### src/rtl/risc16_pkg.sv
// Shared register-file geometry for the risc16 core and the forwarding-select type
// used by the hazard scoreboard.
package risc16;
    localparam int REG_ADDR_WIDTH = 4;
    localparam int NUM_REGS       = 1 << REG_ADDR_WIDTH;
    localparam int DEF_WB_LAT     = 3;

    // Width of a busy counter / forward select able to hold 0..wb_lat.
    function automatic int fwd_sel_width(input int wb_lat);
        return (wb_lat < 1) ? 1 : $clog2(wb_lat + 1);
    endfunction

    localparam int FWD_SEL_W = fwd_sel_width(DEF_WB_LAT);
    typedef logic [FWD_SEL_W-1:0] fwd_sel_t;
endpackage

### src/rtl/sat_counter.sv
// Saturating up-counter with synchronous reset and clear; clear beats increment.
module sat_counter #(
    parameter int W = 16
) (
    input  logic         clk,
    input  logic         rst,
    input  logic         clr,
    input  logic         inc,
    output logic [W-1:0] count
);
    always_ff @(posedge clk) begin
        if (rst || clr)
            count <= '0;
        else if (inc && (count != '1))
            count <= count + W'(1);
    end
endmodule

### src/rtl/hazard_scoreboard.sv
// RAW hazard scoreboard: one remaining-latency counter per register gates ID issue
// and picks a forwarding source when the producer is close enough to completion.
module hazard_scoreboard
    import risc16::*;
#(
    parameter int NUM_SRC = 2,
    parameter int WB_LAT  = 3,
    parameter int FWD_MAX = 0,
    parameter int CNT_W   = 16
) (
    input  logic                                                clk_i,
    input  logic                                                rst_i,
    input  logic                                                id_valid_i,
    input  logic [NUM_SRC-1:0][REG_ADDR_WIDTH-1:0]              id_src_reg_i,
    input  logic [NUM_SRC-1:0]                                  id_src_used_i,
    input  logic                                                id_wb_en_i,
    input  logic [REG_ADDR_WIDTH-1:0]                           id_wb_reg_i,
    input  logic                                                flush_i,
    input  logic                                                stat_clr_i,
    output logic                                                pipeline_ready_o,
    output logic [NUM_SRC-1:0][fwd_sel_width(WB_LAT)-1:0]       fwd_sel_o,
    output logic [CNT_W-1:0]                                    stall_cnt_o
);
    localparam int CW = fwd_sel_width(WB_LAT);

    logic [CW-1:0]      busy [NUM_REGS];
    logic [NUM_SRC-1:0] hazard;
    logic               issue;
    logic               stall;

    // Sources look at the counters before this cycle's update, so an instruction
    // that reads and writes the same register only waits on older producers.
    always_comb begin
        hazard    = '0;
        fwd_sel_o = '0;
        for (int i = 0; i < NUM_SRC; i++) begin
            if (id_src_used_i[i] && (id_src_reg_i[i] != '0)) begin
                if (int'(busy[id_src_reg_i[i]]) > FWD_MAX)
                    hazard[i] = 1'b1;
                else
                    fwd_sel_o[i] = busy[id_src_reg_i[i]];
            end
        end
    end

    assign pipeline_ready_o = !(id_valid_i && (|hazard));
    assign issue            = id_valid_i && pipeline_ready_o && !flush_i;
    assign stall            = id_valid_i && !pipeline_ready_o && !flush_i;

    // A flush kills the instruction issued last cycle: its counter still reads WB_LAT.
    always_ff @(posedge clk_i) begin
        if (rst_i) begin
            for (int r = 0; r < NUM_REGS; r++)
                busy[r] <= '0;
        end else begin
            busy[0] <= '0;
            for (int r = 1; r < NUM_REGS; r++) begin
                if (issue && id_wb_en_i && (id_wb_reg_i == REG_ADDR_WIDTH'(r)))
                    busy[r] <= CW'(WB_LAT);
                else if (flush_i && (busy[r] == CW'(WB_LAT)))
                    busy[r] <= '0;
                else if (busy[r] != '0)
                    busy[r] <= busy[r] - CW'(1);
            end
        end
    end

    sat_counter #(.W(CNT_W)) u_stall_cnt (
        .clk   (clk_i),
        .rst   (rst_i),
        .clr   (stat_clr_i),
        .inc   (stall),
        .count (stall_cnt_o)
    );
endmodule

### config.mk
export PLATFORM = ihp-sg13g2
export DESIGN_NAME = hazard_scoreboard
export DESIGN_NICKNAME = d
export VERILOG_FILES = /design/src/rtl/risc16_pkg.sv /design/src/rtl/sat_counter.sv /design/src/rtl/hazard_scoreboard.sv
export SDC_FILE = /design/constraint.sdc
export NUM_CORES = 1
export LEC_CHECK = 0
export ABC_AREA = 1
export BUFFER_PORTS_ARGS = -buffer_cell sg13g2_buf_2
export CAP_MARGIN = 20
export CORE_ASPECT_RATIO = 0.9
export CORE_UTILIZATION = 45
export DETAILED_ROUTE_END_ITERATION = 10
export PLACE_DENSITY = 0.69
export SYNTH_ARGS = -nofsm -noshare
export SYNTH_HDL_FRONTEND = slang
export SYNTH_SLANG_ARGS = --single-unit
### constraint.sdc
create_clock -name clk_i -period 1.95 [get_ports clk_i]
set_clock_uncertainty 0.05 [all_clocks]
set_input_delay 0.39 -clock clk_i [delete_from_list [all_inputs] [get_ports clk_i]]
set_output_delay 0.39 -clock clk_i [all_outputs]
set_load 0.02 [all_outputs]
# Word-level counts from Yosys, hierarchy flattened
# Memories as Yosys holds them, arrays and structs flattened.
# Cells that the tools add are included.
# classes
n_addsub	16
mul	0
div_mod_pow	0
order_cmp	2
eq_ne	31
shifts	0
mux	237
bitwise	46
reduce_logical	60
# ops
op	n
2-to-1 mux 1 bit	187
2-to-1 mux 2 bit	50
OR 1 bit	46
logical AND 1 bit	39
== test 4 bit, second input constant	8
== test 2 bit, second input constant	15
nonzero test 2 bit	15
subtractor 2 x 1 -> 2 bit, second input constant	15
adder 16 x 1 -> 16 bit, second input constant	1
== test 4 x 3 -> 1 bit, second input constant	4
inequality test 16 bit, second input constant	1
== test 4 x 2 -> 1 bit, second input constant	2
nonzero test 4 bit	2
== test 4 x 1 -> 1 bit, second input constant	1
greater-than comparator 2 x 1 -> 1 bit, second input constant	2
zero test 1 bit	2
OR reduction 2 bit	1
logical OR 1 bit	1
# word_totals
regBits	16
latchBits	0
mem_bits_rw	32
romBits	0
in_bits	20
n_memories	1
# mem_list
name	words	width	read_ports	rd_clocked_by_memory_dff	write_ports	line_no	text
busy	16	2	17	0	16	hazard_scoreboard.sv:26	logic [CW-1:0] busy [NUM_REGS];

# Longest topological paths before layout
# Gate-level depths: netlist of the first run.
# An unclocked memory read counts as a cell.
# logic_depth
ltp_word	17
ltp_mapped	20
mapped_depth_nobuf	18

# Cells and area by module
# A second synthesis of the first run with hierarchy kept.
# hier_totals
hier_cells	490
hier_area_um2	5900.4
# modules_own_cells
module	n_inst	cells_per_inst	area_each_um2
hazard_scoreboard	1	377	4234.8
sat_counter	1	113	1665.6

# Worst setup path before layout of the first run
# OpenSTA, ideal clock, no wires.
# synth_path
path_type	input-to-reg
start	input port id_src_reg_i[5] (netlist bit)
end	memory busy[10][0] (netlist bit)
setup_time_ns	0.126
arrival_ns	1.432
required_time_ns	1.774
path_slack_ns	0.342
stages	15
n_path_buf	1
cell_sequence	buf_16 > inv_8 > nor2_2 > inv_2 > nor2_1 > nor2_2 > nand2_2 > nand2_2 > nor2b_2 > nor2_2 > nor2_2 > nand3_1 > nor2_2 > nand2_2 > a21oi_1
# synth_rtl
element	line_no	text
start, declared	hazard_scoreboard.sv:14	input logic [NUM_SRC-1:0][REG_ADDR_WIDTH-1:0] id_src_reg_i,
end, declared	hazard_scoreboard.sv:26	

# Worst setup path after layout of the first run
# layout_path
start	input port id_src_reg_i[5] (netlist bit)
end	output port pipeline_ready_o
# layout_between
elab_chain_cells	7
# layout_rtl
element	line_no	text
memory read (16 x 2 bit)	-	
greater-than comparator 2 x 1 -> 1 bit	hazard_scoreboard.sv:38	if (int'(busy[id_src_reg_i[i]]) > FWD_MAX)
2-to-1 mux 1 bit	hazard_scoreboard.sv:38	
2-to-1 mux 1 bit *	hazard_scoreboard.sv:37	if (id_src_used_i[i] && (id_src_reg_i[i] != '0)) begin
OR reduction 2 bit *	hazard_scoreboard.sv:46	assign pipeline_ready_o = !(id_valid_i && (|hazard));
logical AND 1 bit *	hazard_scoreboard.sv:46	
zero test 1 bit *	hazard_scoreboard.sv:46	
end, declared	hazard_scoreboard.sv:20	output logic pipeline_ready_o,
# Every way passes the cells marked *; elsewhere a longest branch is shown, timed or not.

==> results.md, run 1 <==
- The data required time at the worst endpoint is 1.51 ns.
- The part of the cycle the worst path needs is 91.99%.
- The post-synthesis cell type with the largest combined area is sg13g2_dfrbpq_1.
- For this run, the number of Yosys warnings is 1.
- The core box area is 12700 sq um.
- The primary flip-flop cell chosen by synthesis mapping is sg13g2_dfrbpq_1.
- Buffers added to address setup during post-CTS repair amount to 0.
- For this configuration, the core starts out at a cell density of 46.30%.
- The number of different library cells used by synthesis comes to 30.
- For this run, the post-layout net count is 592.
- Global routing used 0% of the available Metal4 tracks.
- The buffer and inverter count on the worst path is 6.
- The number of cells upsized or downsized after cts is 0.
- The post-cts hold buffer count is 0.
- By count the netlist is led by 88 x sg13g2_nor2_1, 82 x sg13g2_nand2_1, 51 x sg13g2_inv_1.
- Measured along the y axis, the die boundary spans 143.4 um.
- At the end of routability-driven placement, the weighted congestion stood at 0.4733.
- The startpoint of the lowest-slack hold path is u_stall_cnt.count[7].
- The repair_antennas step left the layout with diodes totalling 0.
- After detailed placement, the design holds a cell count of 561.
- The leakage power summed over all cells is 394.1 nW.
- Clock tree synthesis found a total of 46 sinks.
- The number of cells on the worst hold path is 2.
- The number of design-rule violations left by the first detailed-router iteration is 201.
- VDD sags by at most 6403 uV.
- The slew at the pin closest to its max-slew limit is 0.2269 ns.
- The sequential cell area fraction in the yosys report is 38.32%.
- The path with the worst hold slack has its endpoint at u_stall_cnt.count[7].
- Detailed placement ended at an HPWL of 8.986 mm.
- The cell chosen for the clock root is sg13g2_buf_4.
- From left edge to right edge, the die measures 155.5 um.
- The finished layout holds 572 standard cells, fillers aside.
- The max-fanout violation count came to 0.
- Along the worst path, the maximum fanout reaches 6.
- The final-report setup violation count is 0.
- Among the stages of the critical path, the cell type that occurs most often is sg13g2_nor2_2.
- The ratio of total power to cell area is 333.6 nW/um^2.
- The register-to-register setup slack is 0.27 ns.
- The count of state elements after synthesis is 46.
- At the later pin of the worst-skew pair, clock insertion delay measures 0.23 ns.
- The final count of hold timing violations was 0.
- After synthesis the cells add up to 5880 sq um.
- The sequential cells in the finished layout cover a total of 2253 sq um.
- The path category of the worst min-delay check is reg2reg.
- The worst register-to-register path begins at u_stall_cnt.count[0].
- The final wirelength is 10.88 mm.
- Across the run, the number of max-cap violations was 0.
- The total count of max-transition violations in the final report is 0.
- On the critical path the largest part of the delay comes from simple AND/OR/NAND/NOR gates.
- The number of cells produced by synthesis is 478.
- The critical path start-end classification is in2out.
- The worst pin sits at a relative slew slack of 90.95%.
- Of the cells placed in the final design, the portion with a size suffix greater than 1 is 16.78%.
- The post-synthesis to final-layout area growth is 12.96%.
- The first global-routing pass estimated 17.65 mm of wire.
- In the global route stage, Metal2 resource usage came out at 17.97%.
- After synthesis, the cell types taking the most area are sg13g2_dfrbpq_1 38%, sg13g2_nor2_1 11%, sg13g2_nand2_1 10%, sg13g2_a21oi_1 5.2%, sg13g2_nand3_1 4.8%.
- The type of element capturing the critical path is an output pin.
- The post-route antenna net violation count is 0.
- The DRC violation count after routing is 0.
- Using the TritonRoute via totals, the vias-per-cell ratio works out to 5.287.
- The minimum clock period is 1.794 ns.
- The arrival time at the worst endpoint is 1.35 ns.
- For the worst flop-to-flop path, the logic depth is 11.
- In the final layout, the multi-input gates occupy 3119 sq um.
- The cell type of the slowest stage on the worst timing path is sg13g2_buf_2.
- The flow inserted 0 tap cells.
- The count of input and output buffers is 36.
- For this run, the slowest stage of the critical path takes 0.12 ns.
- The endpoint identified for the worst register-to-register timing path is u_stall_cnt.count[6].
- The pre-antenna-repair detailed-routing pass consisted of 4 iterations.
- The mean cell area of the mapped netlist is 12.30 sq um.
- The maximum clock insertion buffer count is 2.
- The run finished with clean final reports.
- The number of top-level pins is 41.
- The TritonCTS buffer count is 9.
- The number of global-route vias before repair was 2993.
- The share of the synthesized area in the top cell type is 38.32%.
- The global-route total usage across every layer is 6.943%.
- The register clock-pin slew on the reported worst setup and hold paths is 0.05 ns.
- The global routing stage identified its most utilized layer as Metal2.
- Yosys instantiated no cell more often than sg13g2_nor2_1.
- The H-tree generated during clock tree synthesis spans 3 levels.
- The sum of negative setup slack is 0 ns.
- Derived from the worst setup path, the maximum achievable clock frequency is 557.5 MHz.
- The number of antenna violations at the first check in global routing is 0.
- The total global routing overflow is 0.
- Setup repair after global routing left no endpoint under its margin.
- Entering global routing, the biggest net connects 9 pins.
- The nature of the critical path startpoint is an input pin.
- Walking the worst path, the cells encountered are buf_2 > inv_8 > nor2_2 > inv_2 > nor2_1 > nor2_2 > nand2_2 > nand2_2 > nor2b_2 > nor2_2 > nor2_2 > inv_1 > buf_1 > nand2_1 > buf_2.
- The floorplan step defined a die boundary enclosing 22310 sq um.
- After detailed placement, the total cell area comes to 6501 sq um.
- The average wire per standard cell is 19.03 um.
- The detailed router placed 3024 vias in this run.
- Hold is met by 0.2695 ns.
- The number of filler cells placed in the layout is 777.
- The TritonCTS clock tree is done.
- The routing usage on Metal3 is 10.72%.
- The summed area of non-filler cells in the final layout is 6643 sq um.
- The standard-cell row count is 28.
## worst reg2reg max path, stage by stage (launching register included)
cell             delay, ns
sg13g2_dfrbpq_1       0.23
sg13g2_nand2_2        0.08
sg13g2_nor3_2         0.11
sg13g2_nand2_2        0.10
sg13g2_nor3_2         0.13
sg13g2_nand2_2        0.11
sg13g2_nor3_1         0.16
sg13g2_nand3_1        0.14
sg13g2_nor2b_2        0.16
sg13g2_buf_1          0.12
sg13g2_a21o_1         0.12
sg13g2_a21oi_1        0.05
## worst max path at each step
| stage | cells past startpoint | slack (ns) | endpoint | start |
|---|---|---|---|---|
| after floorplan | 15 | 0.34 | busy[10][0] | id_src_reg_i[5] |
| after detailed placement | 17 | 0.01 | u_stall_cnt.count[4] | id_src_reg_i[5] |
| final | 15 | 0.16 | pipeline_ready_o | id_src_reg_i[5] |
| after global routing | 13 | 0.03 | pipeline_ready_o | busy[13][1] |
| after global placement | 17 | 0.07 | u_stall_cnt.count[7] | id_src_reg_i[5] |
| after CTS | 15 | 0.16 | pipeline_ready_o | id_src_reg_i[5] |
## cells by family after synthesis
logic type | after synthesis | synth area share [%]
AOI/OAI and AO/OA | 49 | 7.899
buffers and inverters | 71 | 8.392
DFF | 46 | 38.32
other | 2 | 0.2468
and+or+nand+nor | 310 | 45.14
## layout by cell type (no fill, tap or decap), types with 12 or more instances in the layout
cell / count
sg13g2_nor3_1: 22
sg13g2_nand2_1: 82
sg13g2_nor2_1: 88
sg13g2_inv_1: 53
sg13g2_a21oi_1: 34
sg13g2_buf_1: 12
sg13g2_nor2_2: 23
sg13g2_tiehi: 46
sg13g2_buf_2: 37
sg13g2_dfrbpq_1: 46
sg13g2_nor2b_1: 17
sg13g2_nand3_1: 31
## flip-flops by register name, indices dropped and copies added (netlist names)
signal and cells:
busy 30, u_stall_cnt.count 16
## final cells by class
| type | instances | share of cell area [%] |
|---|---|---|
| Tie cell | 50 | 5.463 |
| Inverter | 56 | 4.944 |
| Clock inverter | 2 | 0.1639 |
| Timing Repair Buffer | 50 | 6.583 |
| Clock buffer | 9 | 1.967 |
| Sequential cell | 46 | 33.93 |
| Multi-Input combinational cell | 359 | 46.95 |
## metrics by stage
step	util [%]	power [mW]	setup slack, ns
final	52.30	2.216	0.1562
after global routing	52.30	2.334	0.03027
after CTS	52.30	2.231	0.1602
after detailed placement	51.19	1.843	0.01272
after global placement	51.19	1.833	0.07407
after floorplan	-	1.737	0.3415
## where the power goes
group	switching (mW)	internal [mW]
clock	0.214	0.173
sequential	0.0387	1.38
combinational	0.260	0.149
## per-layer routing
layer   vias up  wire, um  share of wire [%]
Metal5        -         0                  0
Metal4        0       205                1.9
Metal3       47      4678                 43
Metal2     1296      5999                 55
Metal1     1681         -                  -
No activity file was read; power rests on OpenSTA's default activity.
==> run 2, diff against run 1 <==
--- a/config.mk
+++ b/config.mk
@@ -9,9 +9,9 @@
 export BUFFER_PORTS_ARGS = -buffer_cell sg13g2_buf_2
 export CAP_MARGIN = 20
 export CORE_ASPECT_RATIO = 0.9
-export CORE_UTILIZATION = 45
+export CORE_UTILIZATION = 50
 export DETAILED_ROUTE_END_ITERATION = 10
-export PLACE_DENSITY = 0.69
+export PLACE_DENSITY = 0.75
 export SYNTH_ARGS = -nofsm -noshare
 export SYNTH_HDL_FRONTEND = slang
 export SYNTH_SLANG_ARGS = --single-unit
==> run 2 against run 1 <==
- sequential power about the same
- largest cell class unchanged
- sequential share of layout area about the same
- non-clock buffer count stayed put
- highest routed layer is now Metal5
- global-route usage is 0.43 points higher
- count of clock-buffer cells in the layout unchanged
- wire length decreased by 1.5%
- flip-flop and latch count is the same
- maximum frequency about the same
==> results.md, run 2 (same netlist as run 1, synthesis figures left out) <==
- The run finished with clean final reports.
- The arrival time at the worst endpoint is 1.35 ns (about the same).
- The number of H-tree levels was 3 (unchanged).
- The TritonCTS clock tree is done.
- The top register by number of flip-flops is busy.
- The worst hold margin is 0.2703 ns (+0.0008660 ns).
- The maximum clock rate was 557.4 MHz (about the same).
- The total count of max-transition violations in the final report is 0 (unchanged).
- The slowest stage of the critical path belongs to the cell sg13g2_buf_2.
- The total number of clock tree sinks came to 46 (unchanged).
- The most common cell after layout, fill and taps aside is sg13g2_nor2_1.
- The TritonCTS buffer count is 9 (unchanged).
- The most numerous cell type found on the critical path is sg13g2_nor2_2.
- The max-fanout violation count is 0 (unchanged).
- The number of filler cells placed in the layout was 668 (-14%).
- The final-report setup violation count is 0 (unchanged).
- The number of top-level pins was 41 (unchanged).
- The number of cells upsized or downsized after cts is 0 (unchanged).
- The final count of hold timing violations is 0 (unchanged).
- The count of input and output buffers is 36 (unchanged).
- The number of design-rule violations left by the first detailed-router iteration is 144 (-28%).
- The sum of negative setup slack is 0 ns (unchanged).
- The fraction of the core area covered by cells at the end of the flow is 59.40% (+7.1 points).
- The largest net degree at the start of global routing is 9 (unchanged).
- Setup repair after global routing left no endpoint under its margin.
- The delay of the slowest critical-path stage is 0.12 ns (about the same).
- The net count of the finished layout came to 592 (unchanged).
- The total global routing overflow came to 0 (unchanged).
- The antenna diode count was 0 (unchanged).
- The largest registers in the layout are busy: 30 flops, u_stall_cnt.count: 16 flops.
- The overall die area was 20590 sq um (-7.7%).
- The worst voltage drop across the vdd grid was 4427 uV (-31%).
- The number of flip-flops under the largest register name was 30 (unchanged).
- The last weighted congestion value of the routability-driven placer is 0.4891 (+3.3%).
- The number of antenna violations at the first check in global routing is 0 (unchanged).
- The leakage power summed over all cells is 299.2 nW (-24%).
- The part of the cycle the worst path needs is 92.01% (about the same).
- The ratio of total power to cell area is 331.8 nW/um^2 (-0.52%).
- The post-synthesis to final-layout area growth is 12.93% (about the same).
- The post-route antenna net violation count is 0 (unchanged).
- The global-route wire length before repair was 17.80 mm (+0.82%).
- The initial core utilization is 52.60% (+6.3 points).
- The post-detailed-placement half-perimeter wirelength was 8.930 mm (-0.62%).
- The count of buffers added by post-CTS timing repair for setup is 0 (unchanged).
- The DRC violation count after routing is 0 (unchanged).
- The number of optimization iterations in the first detailed-route pass came to 4 (unchanged).
- The max-capacitance violation count is 0 (unchanged).
- The number of global-route vias before repair is 3097 (+3.5%).
- The biggest fanout along the worst timing path is 6 (unchanged).
- The total via count in the routed design is 3075 (+1.7%).
- The final wirelength is 10.72 mm (-1.5%).
- The vertical die dimension came to 137.9 um (-3.9%).
- The average wire per standard cell was 18.73 um (-1.5%).
- Clock tree synthesis selected as its root buffer the cell sg13g2_buf_4.
- The clock latency on the worst-skew pair is 0.23 ns (about the same).
- The register clock-pin slew on the reported worst setup and hold paths is 0.04 ns (about the same).
- The minimum clock period came to 1.794 ns (+0.0003460 ns).
- The width of the die was 149.3 um (-4.0%).
- STA classifies the critical path startpoint as an input pin.
- The tapcell count is 0 (unchanged).
- The ratio of routed vias to standard cells came to 5.376 (+1.7%).
- The maximum clock insertion buffer count is 2 (unchanged).
- The type of element capturing the critical path is an output pin.
- The fraction of final layout cells sized beyond drive strength 1 is 16.61% (-0.17 points).
- The data required time at the worst endpoint is 1.51 ns (about the same).
- The core box area is 11180 sq um (-12%).
- The post-cts hold buffer count came to 0 (unchanged).
- The critical path start-end classification is in2out.
- Traced cell by cell, the critical path runs through buf_2 > inv_8 > nor2_2 > inv_2 > nor2_1 > nor2_2 > nand2_2 > nand2_2 > nor2b_2 > nor2_2 > nor2_2 > inv_1 > nand2_1 > buf_2.
- The headroom to the max-slew limit came to 88.44% (-2.5 points).
- The standard-cell row count was 26 (-7.1%).
- The slew at the pin closest to its max-slew limit was 0.2900 ns (+0.06304 ns).
- The worst hold path belongs to the class reg2reg.
- The global-route total usage across every layer is 7.373% (+0.43 points).
- The library cells used most frequently in the layout, excluding fill and tap cells, are 88 x sg13g2_nor2_1, 82 x sg13g2_nand2_1, 53 x sg13g2_inv_1.
-- run 2: worst paths after layout --
check,startpoint,to,slack (ns),cells after the start
worst max-delay path,id_src_reg_i[5],pipeline_ready_o,0.16,14
worst min-delay path,u_stall_cnt.count[7],u_stall_cnt.count[7],0.27,2
worst max register to register,u_stall_cnt.count[1],u_stall_cnt.count[6],0.32,11
worst min register to register,u_stall_cnt.count[7],u_stall_cnt.count[7],0.27,2
-- run 2: final cells by class --
cell class,count,area [sq um],area share [%]
Sequential cell,46,2253,33.93
Clock buffer,9,130.6,1.967
Inverter,56,328.4,4.945
Timing Repair Buffer,50,435.5,6.557
Tie cell,50,362.9,5.464
Multi-Input combinational cell,359,3119,46.97
Clock inverter,2,10.89,0.1639
-- run 2: through the flow --
step / cell area [sq um] / power, mW / instances / worst slack [ns]
CTS: 6641 / 2.218 / 572 / 0.1445
floorplan: 6229 / 1.737 / 526 / 0.3415
global placement: 6499 / 1.826 / 561 / 0.09994
finish: 6641 / 2.204 / 572 / 0.1559
detailed placement: 6499 / 1.836 / 561 / 0.03093
global route: 6641 / 2.319 / 572 / 0.005722
-- run 2: worst max-delay path, delay by kind of cell --
kind / cells / cell delay, ns
simple gates: 9 / 0.60
buf+inv: 5 / 0.37
-- run 2: power by group --
group,switching [mW],total (mW),internal [mW]
combinational,0.255,0.402,0.147
clock,0.209,0.382,0.173
sequential,0.0377,1.42,1.38
-- run 2: metal layers --
metal / wire [um] / track usage (%) / vias to the layer above / share of wire, %
Metal3: 4986 / 13.01 / 53 / 47
Metal2: 5520 / 16.80 / 1344 / 52
Metal1: - / - / 1676 / -
Metal4: 204 / 0 / 2 / 1.9
Metal5: 4 / 0 / - / 0.037
==> run 3, diff against run 2 <==
--- a/config.mk
+++ b/config.mk
@@ -5,13 +5,13 @@
 export SDC_FILE = /design/constraint.sdc
 export NUM_CORES = 1
 export LEC_CHECK = 0
-export ABC_AREA = 1
+export ABC_AREA = 0
 export BUFFER_PORTS_ARGS = -buffer_cell sg13g2_buf_2
 export CAP_MARGIN = 20
 export CORE_ASPECT_RATIO = 0.9
 export CORE_UTILIZATION = 50
 export DETAILED_ROUTE_END_ITERATION = 10
-export PLACE_DENSITY = 0.75
+export PLACE_DENSITY = 0.76
 export SYNTH_ARGS = -nofsm -noshare
 export SYNTH_HDL_FRONTEND = slang
 export SYNTH_SLANG_ARGS = --single-unit
==> run 3 against run 2 <==
- first-iteration DRC count down 13%
- clock power down 2%
- sequential power down 9.9%
- wire length fell by 22%
- power down 20%
- design area decreased by 16%
- combinational power is 75% lower
- critical path depth fell by 7
- sequential share of layout area increased by 6.5 points
- synthesized cell count shrank 35%
- core utilization increased by 0.46 points
- critical path type is now reg2out
- largest cell class unchanged
- largest power group unchanged
==> results.md, run 3 <==
- The post-route antenna net violation count is 0 (unchanged).
- The clock latency on the worst-skew pair is 0.23 ns (about the same).
- The part of the cycle the worst path needs is 94.38% (+2.4 points).
- The worst hold margin is 0.2540 ns (-0.01631 ns).
- The ratio of total power to cell area came to 314.6 nW/um^2 (-5.2%).
- The count of input and output buffers is 36 (unchanged).
- The fraction of the core area covered by cells at the end of the flow is 59.85% (+0.46 points).
- The net count of the finished layout came to 423 (-29%).
- The mean cell area of the mapped netlist was 15.50 sq um (+26%).
- The maximum clock insertion buffer count is 2 (unchanged).
- The maximum clock rate is 543.4 MHz (-2.5%).
- The tightest min-delay check is of the reg2reg type.
- The register clock-pin slew on the reported worst setup and hold paths is 0.05 ns (about the same).
- The antenna diode count came to 0 (unchanged).
- The count of buffers added by post-CTS timing repair for setup was 0 (unchanged).
- The DRC violation count after routing is 0 (unchanged).
- The number of cells upsized or downsized after cts came to 0 (unchanged).
- The initial core utilization is 51.40% (-1.2 points).
- The leakage power summed over all cells was 253.2 nW (-15%).
- The width of the die came to 138.2 um (-7.5%).
- The post-synthesis cell type count is 29 (-3.3%).
- The run finished with clean final reports.
- The max-capacitance violation count is 0 (unchanged).
- The data required time at the worst endpoint is 1.51 ns (about the same).
- The number of filler cells placed in the layout is 518 (-22%).
- The core box area was 9319 sq um (-17%).
- The worst voltage drop across the vdd grid was 2511 uV (-43%).
- The post-synthesis to final-layout area growth is 16.44%.
- The sequential cell area fraction in the yosys report came to 47.05% (+8.7 points).
- The number of antenna violations at the first check in global routing is 0 (unchanged).
- The nature of the critical path startpoint is a register.
- The post-cts hold buffer count is 0 (unchanged).
- The overall die area is 17670 sq um (-14%).
- The pre-CTS worst setup slack was 0.04950 ns (+0.01858 ns).
- The sum of negative setup slack was 0 ns (unchanged).
- The fraction of final layout cells sized beyond drive strength 1 came to 11.66% (-4.9 points).
- For this run, the leading register cell type out of synthesis is sg13g2_dfrbpq_1.
- The headroom to the max-slew limit was 86.48% (-2.0 points).
- The number of global-route vias before repair is 2364 (-24%).
- The final wirelength is 8.310 mm (-22%).
- In the final layout, the registers with the most flip-flops are busy: 30 flops, u_stall_cnt.count: 16 flops.
- The arrival time at the worst endpoint is 1.40 ns (+0.05 ns).
- The ratio of routed vias to standard cells is 5.670 (+5.5%).
- Counting instances in the post-synthesis netlist gives the leading cell types as 46 x sg13g2_dfrbpq_1, 46 x sg13g2_o21ai_1, 24 x sg13g2_nand2_1.
- The number of flip-flops under the largest register name is 30 (unchanged).
- The TritonCTS clock tree is done.
- The worst setup path is captured at an output pin.
- The standard-cell row count came to 24 (-7.7%).
- The number of top-level pins was 41 (unchanged).
- The total via count in the routed design is 2285 (-26%).
- The number of design-rule violations left by the first detailed-router iteration is 126 (-13%).
- The TritonCTS buffer count is 9 (unchanged).
- The final count of hold timing violations is 0 (unchanged).
- The average wire per standard cell was 20.62 um (+10%).
- The number of H-tree levels is 3 (unchanged).
- In the layout the commonest cells are 46 x sg13g2_o21ai_1, 46 x sg13g2_dfrbpq_1, 46 x sg13g2_tiehi.
- The top register by number of flip-flops is busy.
- The share of the synthesized area in the top cell type came to 47.05% (+8.7 points).
- The vertical die dimension is 127.9 um (-7.3%).
- The post-detailed-placement half-perimeter wirelength was 6.679 mm (-25%).
- The cell chosen for the clock root is sg13g2_buf_4.
- The max-fanout violation count was 0 (unchanged).
- The number of cells produced by synthesis is 309 (-35%).
- The tapcell count came to 0 (unchanged).
- The number of optimization iterations in the first detailed-route pass is 4 (unchanged).
- The slew at the pin closest to its max-slew limit is 0.3390 ns (+0.04901 ns).
- The total count of max-transition violations in the final report came to 0 (unchanged).
- The count of state elements after synthesis is 46 (unchanged).
- The largest net degree at the start of global routing is 9 (unchanged).
- The minimum clock period was 1.840 ns (+0.04629 ns).
- The post-synthesis cell type with the largest combined area is sg13g2_dfrbpq_1.
- The last weighted congestion value of the routability-driven placer came to 0.4713 (-3.6%).
- The critical path is of the reg2out type.
- By area the synthesized netlist is led by sg13g2_dfrbpq_1 47%, sg13g2_o21ai_1 8.7%, sg13g2_or3_1 4.2%, sg13g2_nand4_1 3.9%, sg13g2_nand2_1 3.6%.
- The global-route total usage across every layer is 6.863% (-0.51 points).
- The final-report setup violation count is 0 (unchanged).
- Setup repair after global routing left no endpoint under its margin.
- The total number of clock tree sinks was 46 (unchanged).
- The global-route wire length before repair is 13.80 mm (-22%).
- The total global routing overflow is 0 (unchanged).
- The synthesized area came to 4790 sq um (-19%).
- The count of synthesis-stage warnings from yosys is 1 (unchanged).
- The biggest fanout along the worst timing path is 4 (-2).
- The least setup slack across all paths after layout is 0.1096 ns (-0.04629 ns).
run 3: cell types whose count changed after synthesis, sizes merged, moves of 14 or more:
cell / delta
nand2: -69
nor3: -26
inv: -44
o21ai: +36
and2: +14
nor2: -96
nand3: -19
a21oi: -16
or3: +16
run 3: cells by family (layout without fill, tap and decap cells):
group	Yosys count	in the layout	synth area share (%)
compound gates	71	71	13.82
simple gates	154	154	30.49
mux	5	5	3.561
other cells	2	50	0.3030
buf+inv	31	77	4.773
flops	46	46	47.05
run 3: critical path: stages, from the launching register on:
cell	delay (ns)
sg13g2_dfrbpq_1	0.19
sg13g2_or2_1	0.15
sg13g2_mux4_1	0.20
sg13g2_a22oi_1	0.10
sg13g2_a21oi_1	0.11
sg13g2_a22oi_1	0.19
sg13g2_nand2b_1	0.13
sg13g2_buf_2	0.10
run 3: worst paths after layout:
path / end / start / cells past startpoint / slack [ns]
setup / recovery: pipeline_ready_o / busy[2][0] / 7 / 0.11
hold / removal: busy[13][0] / busy[13][1] / 2 / 0.25
setup reg to reg: busy[3][1] / busy[2][0] / 9 / 0.23
hold reg to reg: busy[13][0] / busy[13][1] / 2 / 0.25
run 3: area by class of cell:
class / count / area [sq um] / share of cell area [%]
multi-input combinational: 230 / 2293 / 41.12
sequential: 46 / 2253 / 40.40
timing repair buffer: 54 / 459.0 / 8.230
tie: 50 / 362.9 / 6.506
clock buffer: 9 / 130.6 / 2.342
inverter: 12 / 67.13 / 1.204
clock inverter: 2 / 10.89 / 0.1952
run 3: routing by layer:
| layer | GRT usage (%) | vias up | wire [um] |
|---|---|---|---|
| Metal5 | 0 | - | 0 |
| Metal4 | 0 | 0 | 79 |
| Metal3 | 10.98 | 31 | 3706 |
| Metal2 | 17.42 | 998 | 4524 |
| Metal1 | - | 1256 | - |
run 3: report_power, final:
part | switching [mW] | internal (mW)
Clock | 0.203 | 0.173
Sequential | 0.00127 | 1.28
Combinational | 0.0629 | 0.0393
Total | 0.268 | 1.49
run 3: stage by stage:
stage	total power [mW]	std cells	cell area, sq um
after floorplan	1.359	357	5138
after global placement	1.392	392	5436
after detailed placement	1.393	392	5436
after CTS	1.764	403	5577
after global routing	1.820	403	5577
final	1.755	403	5577
